<file path="src/rtl/merge_sched.sv">
`timescale 1ns / 1ps
// merge_sched: scheduler and datapath front end of one two-input merge stage.
// Picks which FWFT FIFO head to consume each cycle, registers it into a one-entry
// output slot with valid/ready handshake, and collapses two run terminators into one.
module merge_sched #(
    parameter int unsigned KEY_W   = 32,
    parameter int unsigned TUPLE_W = 64,
    parameter int unsigned CNT_W   = 16
) (
    input  logic               i_clk,
    input  logic               i_rst,
    input  logic [TUPLE_W-1:0] i_a_data,
    input  logic               i_a_empty,
    output logic               o_a_read,
    input  logic [TUPLE_W-1:0] i_b_data,
    input  logic               i_b_empty,
    output logic               o_b_read,
    output logic [TUPLE_W-1:0] o_data,
    output logic               o_valid,
    input  logic               i_out_ready,
    output logic [CNT_W-1:0]   o_run_count,
    output logic [CNT_W-1:0]   o_stall_count,
    output logic [1:0]         o_state
);

    typedef enum logic [1:0] {
        StMerge  = 2'd0,
        StDrainA = 2'd1,  // B holds its terminator, finish A's run
        StDrainB = 2'd2   // A holds its terminator, finish B's run
    } state_e;

    state_e             state_q, state_d;
    logic [TUPLE_W-1:0] data_q, data_d;
    logic               valid_q, valid_d;
    logic [CNT_W-1:0]   run_cnt_q, run_cnt_d;
    logic [CNT_W-1:0]   stall_cnt_q, stall_cnt_d;

    logic               adv;
    logic               a_zero, b_zero, a_le_b;
    logic               a_rd, b_rd, load, term, stall;
    logic [TUPLE_W-1:0] sel_data;

    assign adv    = ~valid_q | i_out_ready;
    assign a_zero = (i_a_data == '0);
    assign b_zero = (i_b_data == '0);
    // Ties favour A so equal keys keep their input order.
    assign a_le_b = (i_a_data[KEY_W-1:0] <= i_b_data[KEY_W-1:0]);

    // Head selection, pops and FSM next state.
    always_comb begin
        a_rd     = 1'b0;
        b_rd     = 1'b0;
        load     = 1'b0;
        term     = 1'b0;
        stall    = 1'b0;
        sel_data = '0;
        state_d  = state_q;
        case (state_q)
            StMerge: begin
                if (adv) begin
                    if (!i_a_empty && !i_b_empty) begin
                        load = 1'b1;
                        if (a_zero && b_zero) begin
                            a_rd = 1'b1;
                            b_rd = 1'b1;
                            term = 1'b1;
                        end else if (a_zero) begin
                            b_rd     = 1'b1;
                            sel_data = i_b_data;
                            state_d  = StDrainB;
                        end else if (b_zero) begin
                            a_rd     = 1'b1;
                            sel_data = i_a_data;
                            state_d  = StDrainA;
                        end else if (a_le_b) begin
                            a_rd     = 1'b1;
                            sel_data = i_a_data;
                        end else begin
                            b_rd     = 1'b1;
                            sel_data = i_b_data;
                        end
                    end else begin
                        stall = 1'b1;
                    end
                end
            end
            StDrainA: begin
                if (adv) begin
                    if (!i_a_empty) begin
                        load = 1'b1;
                        a_rd = 1'b1;
                        if (a_zero) begin
                            // Both runs ended: retire B's held terminator with A's.
                            b_rd    = 1'b1;
                            term    = 1'b1;
                            state_d = StMerge;
                        end else begin
                            sel_data = i_a_data;
                        end
                    end else begin
                        stall = 1'b1;
                    end
                end
            end
            StDrainB: begin
                if (adv) begin
                    if (!i_b_empty) begin
                        load = 1'b1;
                        b_rd = 1'b1;
                        if (b_zero) begin
                            a_rd    = 1'b1;
                            term    = 1'b1;
                            state_d = StMerge;
                        end else begin
                            sel_data = i_b_data;
                        end
                    end else begin
                        stall = 1'b1;
                    end
                end
            end
            default: state_d = StMerge;
        endcase
        if (i_rst) begin
            a_rd = 1'b0;
            b_rd = 1'b0;
        end
    end

    // Output slot and saturating counters next state.
    always_comb begin
        valid_d     = valid_q;
        data_d      = data_q;
        run_cnt_d   = run_cnt_q;
        stall_cnt_d = stall_cnt_q;
        if (load) begin
            valid_d = 1'b1;
            data_d  = sel_data;
        end else if (i_out_ready) begin
            valid_d = 1'b0;
        end
        if (term && (run_cnt_q != '1)) begin
            run_cnt_d = run_cnt_q + 1'b1;
        end
        if (stall && (stall_cnt_q != '1)) begin
            stall_cnt_d = stall_cnt_q + 1'b1;
        end
    end

    // State registers with synchronous reset.
    always_ff @(posedge i_clk) begin
        if (i_rst) begin
            state_q     <= StMerge;
            valid_q     <= 1'b0;
            data_q      <= '0;
            run_cnt_q   <= '0;
            stall_cnt_q <= '0;
        end else begin
            state_q     <= state_d;
            valid_q     <= valid_d;
            data_q      <= data_d;
            run_cnt_q   <= run_cnt_d;
            stall_cnt_q <= stall_cnt_d;
        end
    end

    assign o_a_read      = a_rd;
    assign o_b_read      = b_rd;
    assign o_data        = data_q;
    assign o_valid       = valid_q;
    assign o_run_count   = run_cnt_q;
    assign o_stall_count = stall_cnt_q;
    assign o_state       = state_q;

endmodule

</file>
<file path="config.mk">
export PLATFORM = ihp-sg13g2
export DESIGN_NAME = merge_sched
export DESIGN_NICKNAME = d
export VERILOG_FILES = /design/src/rtl/merge_sched.sv
export SDC_FILE = /design/constraint.sdc
export NUM_CORES = 1
export LEC_CHECK = 0
export BUFFER_PORTS_ARGS = -buffer_cell sg13g2_buf_2
export CAP_MARGIN = 40
export CORE_ASPECT_RATIO = 1.2
export CORE_MARGIN = 20
export CORE_UTILIZATION = 32
export DETAILED_ROUTE_END_ITERATION = 10
export GPL_TIMING_DRIVEN = 0
export HOLD_SLACK_MARGIN = 0.1
export PLACE_DENSITY = 0.59
export REMOVE_ABC_BUFFERS = 1
export SLEW_MARGIN = 20
export SYNTH_ARGS = -nofsm -noshare
export SYNTH_HDL_FRONTEND = slang
export SYNTH_SLANG_ARGS = --single-unit
</file>
<file path="constraint.sdc">
create_clock -name i_clk -period 3.5 [get_ports i_clk]
set_clock_uncertainty 0.15 [all_clocks]
set_input_delay 0.35 -clock i_clk [delete_from_list [all_inputs] [get_ports i_clk]]
set_output_delay 0.35 -clock i_clk [all_outputs]
set_load 0.05 [all_outputs]
</file>
==> impl_metrics.py, run 1 <==
metrics = {
    "outcome": {
        "outcome": "complete, but fails checks",
        "violations": "max-fanout violations",
    },
    "yosys": {
        "synthCells": 944,
        "synth_top_area_share_pct": 37.1,
        "synth_common_cells": "o21ai_1, nand2_1, dfrbpq_1",
        "ys_warn_count": 1,
        "synth_seq_cells": 99,
        "syn-cell-area_um2": 13100,
        "avgSynthCellArea_um2": 13.8,
        "ys_seq_area_share_pct": 37.1,
        "yosys.area.top_type": "dfrbpq_1",
        "ys.flop_type": "dfrbpq_1",
        "synthTopCellsByArea": "dfrbpq_1, o21ai_1, nand2_1, nor3_1, a21o_1",
        "synth.most_common_cell": "o21ai_1",
        "ys_types": 32,
    },
    "routing": {
        "via_per_inst": 5.88,
        "routed.top_layer": "Metal5",
        "metal2Wirelength_mm": 22.9,
        "routed_wl_mm": 43.7,
        "via_count": 8082,
        "first_iter_violations": 482,
        "avgRoutedWirePerCell_um": 31.8,
        "firstDrtPassIters": 5,
        "wl_metal4_um": 962,
        "postRouteAntennaNets": 0,
        "metal3_length_mm": 19.8,
        "drc": 0,
    },
    "cts": {
        "clock_sinks": 99,
        "clk_latency_ps": 300,
        "post_cts_resized": 0,
        "cts_max_path_buffers": 2,
        "cts_tree": "built",
        "cts_buffers": 17,
        "root_buffer": "buf_8",
        "path_clk_slew_ps": 30,
        "h-tree-depth": 4,
    },
    "power_and_ir_drop": {
        "swShare_pct": 23.1,
        "p_int_mw": 2.49,
        "power.density_nw_per_um2": 186,
        "power_switching_mw": 0.746,
        "p_comb_share_pct": 16.1,
        "power_frac_clock_pct": 33.9,
        "power_frac_seq_pct": 50.0,
        "p_leak_nw": 1460,
        "vdd_ir_drop_max_mv": 3.69,
        "p_total_mw": 3.23,
    },
    "setup_path": {
        "worstReg2RegStart": "o_valid",
        "endpoint_kind": "flop",
        "cp.required_ps": 3530,
        "startpoint_type": "primary input",
        "worstSetupStartpoint": "i_b_data[31]",
        "arrival_ps": 3200,
        "cp_max_fo": 8,
        "critPathKind": "primary input to flop",
    },
    "placed_design": {
        "dpl.hpwl_mm": 35.1,
        "dp_slack_ps": -275,
        "globalplace.congestion": 0.554,
        "placed_cells": 1294,
        "io_buffer_count": 233,
        "placed_area_um2": 15700,
    },
    "die": {
        "io_pins": 234,
        "die_x_um": 225,
        "core_um2": 39700,
        "tap_cells": 0,
        "die_y_um": 261,
        "start_util_pct": 32.9,
        "dieArea_um2": 58700,
        "rows": 57,
    },
    "run": {
        "drv_cap": 0,
    },
    "timing": {
        "slew_viol_final": 0,
        "min_period_ps": 3170,
        "setup_ws_ps": 326,
        "slew_headroom_pct": 82.7,
        "hold_viol": 0,
        "fanout_violations": 1,
        "setup_viol_count_final": 0,
        "max_freq_mhz": 315,
        "rsz0062_at_grt": "no",
        "fin_crit_sh_pct": 90.7,
        "worst_slew_pin_slew_ps": 433,
    },
    "global_routing": {
        "grt_max_degree": 17,
        "grt_remaining_overflow": 0,
        "grt_pass1_wl_mm": 62.4,
        "grt_pass1_vias": 8112,
        "grt_usage_pct": 9.56,
        "grt_antenna_before_repair": 0,
    },
    "cells_and_area": {
        "area_delta_synth_final_pct": 32.9,
        "final_cells": 1375,
        "final_cell_area_um2": 17400,
        "ff_latch_area_um2": 4850,
        "antennaDiodeCount": 0,
        "drive_gt1_share_pct": 18.9,
        "fillers": 2599,
        "finalNetCount": 1497,
        "multi_input_comb_area_um2": 7060,
    },
    "hold_path": {
        "hp-start": "i_b_data[4]",
        "hp-class": "primary input to flop",
    },
}
stage by stage:
step	setup TNS [ps]	hold WS (ps)	utilization (%)
floorplan	0	253	-
global placement	-36430	152	37.9
detailed placement	-2180	162	39.6
CTS	0	100	43.6
global route	0	101	43.7
finish	0	110	43.7
sequential cells by signal, indices dropped and copies added (netlist names):
name,count
o_valid,1
o_state,2
o_run_count,16
o_data,64
o_stall_count,16
per-layer routing:
| metal | up-vias | track usage, % |
|---|---|---|
| Metal5 | - | 0 |
| Metal4 | 3 | 0 |
| Metal3 | 153 | 15.5 |
| Metal2 | 3779 | 23.7 |
| Metal1 | 4147 | - |
power groups by stage:
stage               clock network (mW)  logic, mW  registers [mW]
floorplan                            0      0.176            1.72
global placement                     0      0.475            1.63
detailed placement                   0      0.486            1.63
CTS                               1.12      0.517            1.62
global route                      1.16      0.563            1.62
finish                            1.10      0.520            1.62
layout make-up:
class | instances | share of cell area (%)
clock inverters | 13 | 0.407
multi-input cells | 712 | 40.7
tie cells | 99 | 4.14
flip-flops and latches | 99 | 27.9
repair buffers | 380 | 20.8
clock buffers | 17 | 4.31
inverters | 55 | 1.72
path summary, 6_finish.rpt:
check,endpoint,slack (ps),cells past startpoint
max,o_data[39],330,16
min,o_data[4],110,3
max reg2reg,o_data[39],720,13
min reg2reg,o_run_count[15],170,2
logic make-up after synthesis:
family | count (synthesis) | share of synthesized area, %
xor+xnor | 44 | 4.89
simple gates | 412 | 28.8
other cells | 1 | 0.0555
buf+inv | 132 | 8.83
compound gates | 256 | 20.4
flops | 99 | 37.1
cells in the final DEF (no fill, tap or decap), types with 20 or more instances in the layout:
| cell type | count |
|---|---|
| nand3_1 | 21 |
| dfrbpq_1 | 99 |
| a21o_1 | 41 |
| nand2_1 | 113 |
| a21oi_1 | 56 |
| dlygate4sd3_1 | 48 |
| nor3_1 | 61 |
| nand2b_1 | 30 |
| nor2_1 | 51 |
| tiehi | 99 |
| buf_1 | 98 |
| nand3b_1 | 29 |
| xor2_1 | 30 |
| a221oi_1 | 31 |
| nand4_1 | 20 |
| o21ai_1 | 119 |
| inv_1 | 68 |
| nor4_1 | 38 |
| buf_2 | 234 |
critical path: stages:
cell and delay [ps]:
buf_2 110, nand2b_1 110, nand4_1 220, nor4_2 240, nand4_1 260, o21ai_1 170
a21oi_2 50, buf_1 140, buf_1 220, nor4_1 180, or2_1 130, buf_1 170
buf_1 220, buf_1 260, buf_1 260, o21ai_1 100
repair_timing:
action	CTS	global route
hold buffers	46	2
endpoints found under the setup margin	0	9
endpoints found under the hold margin	46	2
setup buffers	0	3
(Power assumes the default switching activity.)
==> inputs of run 2 (changes only) <==
ABC_AREA = 1   (was default)
==> run 2 against run 1 <==
Highest routed layer unchanged. Register-to-register slack worse by 450 ps. The flow still finishes with violations (max-fanout violations). Flip-flop and latch count did not move. Total power is 0.92% lower. Sequential share of layout area down 0.30 points.
==> impl_metrics.py, run 2 <==
metrics = {
    "outcome": {
        "outcome": "complete, but fails checks",
        "violations": "max-fanout violations",
    },
    "power_and_ir_drop": {
        "p_comb_share_pct": 16.1,
        "power_frac_seq_pct": 50.2,
        "swShare_pct": 22.9,
        "p_total_mw": 3.20,
        "power_switching_mw": 0.733,
        "vdd_ir_drop_max_mv": 9.28,
        "p_leak_nw": 1460,
        "power.density_nw_per_um2": 183,
        "p_int_mw": 2.47,
        "power_frac_clock_pct": 33.7,
    },
    "die": {
        "tap_cells": 0,
        "die_y_um": 261,
        "rows": 57,
        "die_x_um": 224,
        "dieArea_um2": 58500,
        "io_pins": 234,
        "start_util_pct": 32.9,
        "core_um2": 39600,
    },
    "timing": {
        "min_period_ps": 3230,
        "fanout_violations": 1,
        "slew_viol_final": 0,
        "setup_ws_ps": 272,
        "setup_tns_ps": 0,
        "fin_crit_sh_pct": 92.2,
        "worst_slew_pin_slew_ps": 505,
        "rsz0062_at_grt": "no",
        "hold_ws_ps": 131,
        "hold_viol": 0,
        "slew_headroom_pct": 79.9,
        "max_freq_mhz": 310,
        "setup_viol_count_final": 0,
    },
    "yosys": {
        "synth_comb_area_leader": "simple AND/OR/NAND/NOR gates",
        "yosys.area.top_type": "dfrbpq_1",
        "ys_seq_area_share_pct": 37.3,
        "ys.flop_type": "dfrbpq_1",
        "synthSimpleGateAreaFrac_pct": 30.7,
        "syn-cell-area_um2": 13000,
        "yosys.area_share.xor_xnor_pct": 0.781,
        "synthCells": 995,
        "synth.most_common_cell": "nand2_1",
        "ys_types": 35,
        "synth_top_area_share_pct": 37.3,
        "avgSynthCellArea_um2": 13.1,
        "synthMuxAreaShare_pct": 0,
        "synth_seq_cells": 99,
        "synth_compound_gate_area_share_pct": 22.5,
        "synthTopCellsByArea": "dfrbpq_1, nand2_1, o21ai_1, a21oi_1, a21oi_2",
        "synth_common_cells": "nand2_1, o21ai_1, dfrbpq_1",
        "ys_warn_count": 1,
    },
    "global_routing": {
        "grt_remaining_overflow": 0,
        "grt_antenna_before_repair": 0,
        "grt_max_degree": 17,
        "grt_pass1_wl_mm": 63.9,
        "grt_pass1_vias": 8368,
        "grt_usage_pct": 9.84,
    },
    "cells_and_area": {
        "largest_reg_flops": 64,
        "final_cell_area_um2": 17600,
        "final_cells": 1439,
        "finalNetCount": 1561,
        "drive_gt1_share_pct": 24.9,
        "fillers": 2559,
        "antennaDiodeCount": 0,
        "layout_common_cells": "buf_2, nand2_1, o21ai_1, dfrbpq_1, tiehi",
        "multi_input_comb_area_um2": 7040,
        "postLayoutCoreUtil_pct": 44.3,
        "ff_latch_area_um2": 4850,
        "area_delta_synth_final_pct": 34.8,
        "final_common_cell": "buf_2",
    },
    "setup_path": {
        "path_common_cell": "buf_1",
        "cp.required_ps": 3540,
        "arrival_ps": 3270,
        "reg2reg_depth": 20,
        "endpoint_kind": "flop",
        "critPathKind": "flop to flop",
        "cp_max_fo": 8,
        "critical_path.max_stage_delay_ps": 390,
        "cp_cell_sequence": "nor2b_2 -> inv_1 -> nand3_1 -> inv_1 -> buf_1 -> buf_1 -> buf_1 -> buf_1 -> nor2_1 -> nand2_1 -> buf_1 -> buf_2 -> buf_1 -> buf_1 -> inv_1 -> buf_1 -> buf_2 -> a21oi_1 -> a21oi_1 -> dlygate4sd3_1",
        "timing.rr.end": "o_data[44]",
        "cp_num_buf_inv": 14,
        "cp_top_family": "buffers and inverters",
        "crit_slowest_cell": "dlygate4sd3_1",
        "reg2reg_setup_slack_ps": 270,
        "worstReg2RegStart": "o_valid",
        "startpoint_type": "flop",
    },
    "cts": {
        "root_buffer": "buf_8",
        "clk_latency_ps": 310,
        "cts_buffers": 17,
        "cts_tree": "built",
        "cts_max_path_buffers": 2,
        "h-tree-depth": 4,
        "path_clk_slew_ps": 30,
        "clock_sinks": 99,
    },
    "routing": {
        "routed_wl_mm": 43.5,
        "routed.top_layer": "Metal5",
        "via_count": 8305,
        "firstDrtPassIters": 5,
        "via_per_inst": 5.77,
        "drc": 0,
        "metal2Wirelength_mm": 22.4,
        "metal3_length_mm": 19.3,
        "postRouteAntennaNets": 0,
        "avgRoutedWirePerCell_um": 30.2,
        "first_iter_violations": 540,
        "wl_metal4_mm": 1.77,
    },
    "placed_design": {
        "placed_cells": 1354,
        "placed_area_um2": 15800,
        "io_buffer_count": 233,
        "dp_slack_ps": -40.1,
        "dpl.hpwl_mm": 35.5,
        "globalplace.congestion": 0.562,
    },
    "hold_path": {
        "hold_depth": 3,
        "hp-class": "primary input to flop",
        "holdPathEnd": "o_data[54]",
        "hp-start": "i_a_data[54]",
    },
    "run": {
        "drv_cap": 0,
    },
}
run 2: worst max path at each step:
| stage | from | end | slack, ps | cells after the start |
|---|---|---|---|---|
| after detailed placement | i_a_empty | o_data[5] | -40 | 20 |
| after global routing | o_valid | o_data[47] | 20 | 20 |
| after floorplan | o_state[1] | o_data[25] | -1300 | 11 |
| final | o_valid | o_data[44] | 270 | 20 |
| after global placement | i_out_ready | o_data[28] | -4290 | 10 |
| after CTS | i_b_data[50] | o_b_read | 2 | 16 |
run 2: final cells by class:
| class | count | share of cell area (%) |
|---|---|---|
| Clock buffer | 17 | 4.27 |
| Clock inverter | 13 | 0.403 |
| Inverter | 85 | 2.89 |
| Multi-Input combinational cell | 754 | 40.1 |
| Sequential cell | 99 | 27.6 |
| Tie cell | 99 | 4.09 |
| Timing Repair Buffer | 372 | 20.6 |
run 2: cell families (layout without fill, tap and decap cells):
logic type	Yosys count	in the layout
AO/OA/AOI/OAI	275	275
XOR/XNOR	7	7
buffers and inverters	141	487
flip-flops	99	99
other	1	99
AND/OR/NAND/NOR	472	472
run 2: power groups by stage:
stage | Clock (mW) | Combinational, mW | Sequential, mW
floorplan | 0 | 0.186 | 1.70
global placement | 0 | 0.467 | 1.62
detailed placement | 0 | 0.475 | 1.62
CTS | 1.10 | 0.511 | 1.61
global route | 1.15 | 0.565 | 1.61
finish | 1.08 | 0.517 | 1.61
run 2: per-layer routing:
layer | vias to the layer above | global-route usage, %
Metal5 | - | 0
Metal4 | 5 | 0.0748
Metal3 | 270 | 15.4
Metal2 | 3775 | 24.9
Metal1 | 4255 | -
run 2: what timing repair did:
item,4_1_cts,5_1_grt
resized for setup,0,6
endpoints found under the hold margin,31,5
endpoints found under the setup margin,0,33
hold buffers,49,5
setup buffers,0,1
run 2: worst register-to-register path, stage by stage, from the launching register on:
cell and delay (ps):
dfrbpq_1 180, nor2b_2 100, inv_1 70, nand3_1 110
inv_1 50, buf_1 130, buf_1 170, buf_1 180
buf_1 220, nor2_1 70, nand2_1 40, buf_1 150
buf_2 170, buf_1 170, buf_1 200, inv_1 70
buf_1 160, buf_2 180, a21oi_1 90, a21oi_1 70
dlygate4sd3_1 390
==> inputs of run 3 (changes only) <==
RECOVER_POWER = 100   (was default)
==> run 3 against run 2 <==
The flow still finishes with violations (max-fanout violations). Critical path depth decreased by 1. Critical endpoint unchanged. Sequential power about the same. Via count rose by 0.26%. Maximum frequency down 0.70%. Flip-flop and latch count did not move. Critical path type unchanged.
==> impl_metrics.py, run 3 (synthesized netlist as in run 2, its figures left out) <==
metrics = {
    "die": {
        "rows": 57,
        "tap_cells": 0,
        "die_x_um": 224,
        "core_um2": 39600,
        "dieArea_um2": 58500,
        "die_y_um": 261,
        "start_util_pct": 32.9,
        "io_pins": 234,
    },
    "global_routing": {
        "grt_max_degree": 17,
        "grt_remaining_overflow": 0,
        "grt_pass1_vias": 8368,
        "grtUsagemetal4_pct": 0.0748,
        "grt_use_metal3_pct": 15.4,
        "grt_antenna_before_repair": 0,
        "grt-busiest-layer": "Metal2",
        "grt_pass1_wl_mm": 63.9,
        "grt_use_metal2_pct": 24.9,
        "grt_usage_pct": 9.84,
    },
    "timing": {
        "min_period_ps": 3250,
        "slew_viol_final": 0,
        "setup_viol_count_final": 0,
        "hold_viol": 0,
        "fin_crit_sh_pct": 92.9,
        "worst_slew_pin_slew_ps": 524,
        "setup_ws_ps": 249,
        "hold_ws_ps": 130,
        "slew_headroom_pct": 79.1,
        "max_freq_mhz": 308,
        "setup_tns_ps": 0,
        "rsz0062_at_grt": "no",
        "fanout_violations": 1,
    },
    "cts": {
        "clk_latency_ps": 310,
        "cts_buffers": 17,
        "path_clk_slew_ps": 30,
        "clock_sinks": 99,
        "h-tree-depth": 4,
        "root_buffer": "buf_8",
        "cts_max_path_buffers": 2,
        "cts_tree": "built",
    },
    "placed_design": {
        "globalplace.congestion": 0.562,
        "dp_slack_ps": -40.1,
        "io_buffer_count": 233,
        "dpl.hpwl_mm": 35.5,
    },
    "routing": {
        "avgRoutedWirePerCell_um": 30.2,
        "routed_wl_mm": 43.5,
        "postRouteAntennaNets": 0,
        "via_per_inst": 5.79,
        "via_count": 8327,
        "first_iter_violations": 523,
        "firstDrtPassIters": 4,
        "drc": 0,
    },
    "run": {
        "drv_cap": 0,
    },
    "outcome": {
        "violations": "max-fanout violations",
        "outcome": "complete, but fails checks",
    },
    "power_and_ir_drop": {
        "power.density_nw_per_um2": 185,
        "p_leak_nw": 1460,
        "vdd_ir_drop_max_mv": 9.23,
        "p_total_mw": 3.19,
    },
    "cells_and_area": {
        "finalNetCount": 1561,
        "fillers": 2613,
        "area_delta_synth_final_pct": 32.5,
        "antennaDiodeCount": 0,
        "layout_common_cells": "nand2_1, buf_1, buf_2, o21ai_1",
        "final_common_cell": "nand2_1",
        "largest_reg_flops": 64,
        "postLayoutCoreUtil_pct": 43.6,
        "drive_gt1_share_pct": 16.2,
    },
    "hold_path": {
        "hp-class": "primary input to flop",
        "hold_depth": 3,
    },
    "setup_path": {
        "cp_max_fo": 8,
        "endpoint_kind": "flop",
        "reg2reg_depth": 19,
        "critPathKind": "flop to flop",
        "cp.required_ps": 3540,
        "arrival_ps": 3290,
        "startpoint_type": "flop",
    },
}
-- run 3: cell count changes in the layout (fill, tap and decap cells not counted), moves of 4 or more --
cell / before / now
buf_1: 80 / 181
buf_2: 238 / 137
a21oi_1: 69 / 84
a21oi_2: 40 / 25
nand2_1: 194 / 198
nand2_2: 31 / 27
-- run 3: worst paths after layout --
path / from / to / slack, ps
setup reg to reg: o_state[1] / o_data[44] / 250
hold / removal: i_a_data[54] / o_data[54] / 130
setup / recovery: o_state[1] / o_data[44] / 250
hold reg to reg: o_data[31] / o_data[31] / 150
-- run 3: stage by stage --
step	instance area, um^2	cells
floorplan	13100	1037
global placement	15200	1270
detailed placement	15800	1354
CTS	17500	1433
global route	17300	1439
finish	17300	1439
-- run 3: final cells by class --
cell class,count,area (um^2),share of cell area [%]
clock inverters,13,70.8,0.410
repair buffers,372,3440,19.9
tie cells,99,719,4.16
clock buffers,17,749,4.34
flip-flops and latches,99,4850,28.1
inverters,85,501,2.90
multi-input cells,754,6930,40.1
-- run 3: where the power goes --
group          internal, mW  switching [mW]
Sequential             1.59          0.0161
Combinational         0.170           0.331
Clock                 0.696           0.386
Total                  2.46           0.733
-- run 3: worst max-delay path, cell delays in order, from the launching register on --
cell,delay (ps)
dfrbpq_1,240
inv_1,80
nor2_1,150
inv_1,60
nor3_1,110
buf_2,170
buf_1,190
buf_1,220
nor2_1,80
nand2_1,40
buf_1,150
buf_2,180
buf_1,160
buf_1,200
inv_1,70
buf_1,170
buf_2,180
a21oi_1,90
a21oi_1,70
dlygate4sd3_1,390
-- run 3: per-layer routing --
layer	up-vias	wire length (um)
Metal5	-	0
Metal4	0	1870
Metal3	240	19400
Metal2	3832	22200
Metal1	4255	-
-- run 3: what timing repair did --
| action | in CTS | in global routing |
|---|---|---|
| endpoints found under the hold margin | 31 | 5 |
| resized for setup | 0 | 6 |
| hold buffers | 49 | 5 |
| setup buffers | 0 | 1 |
| setup endpoints to repair | 0 | 33 |
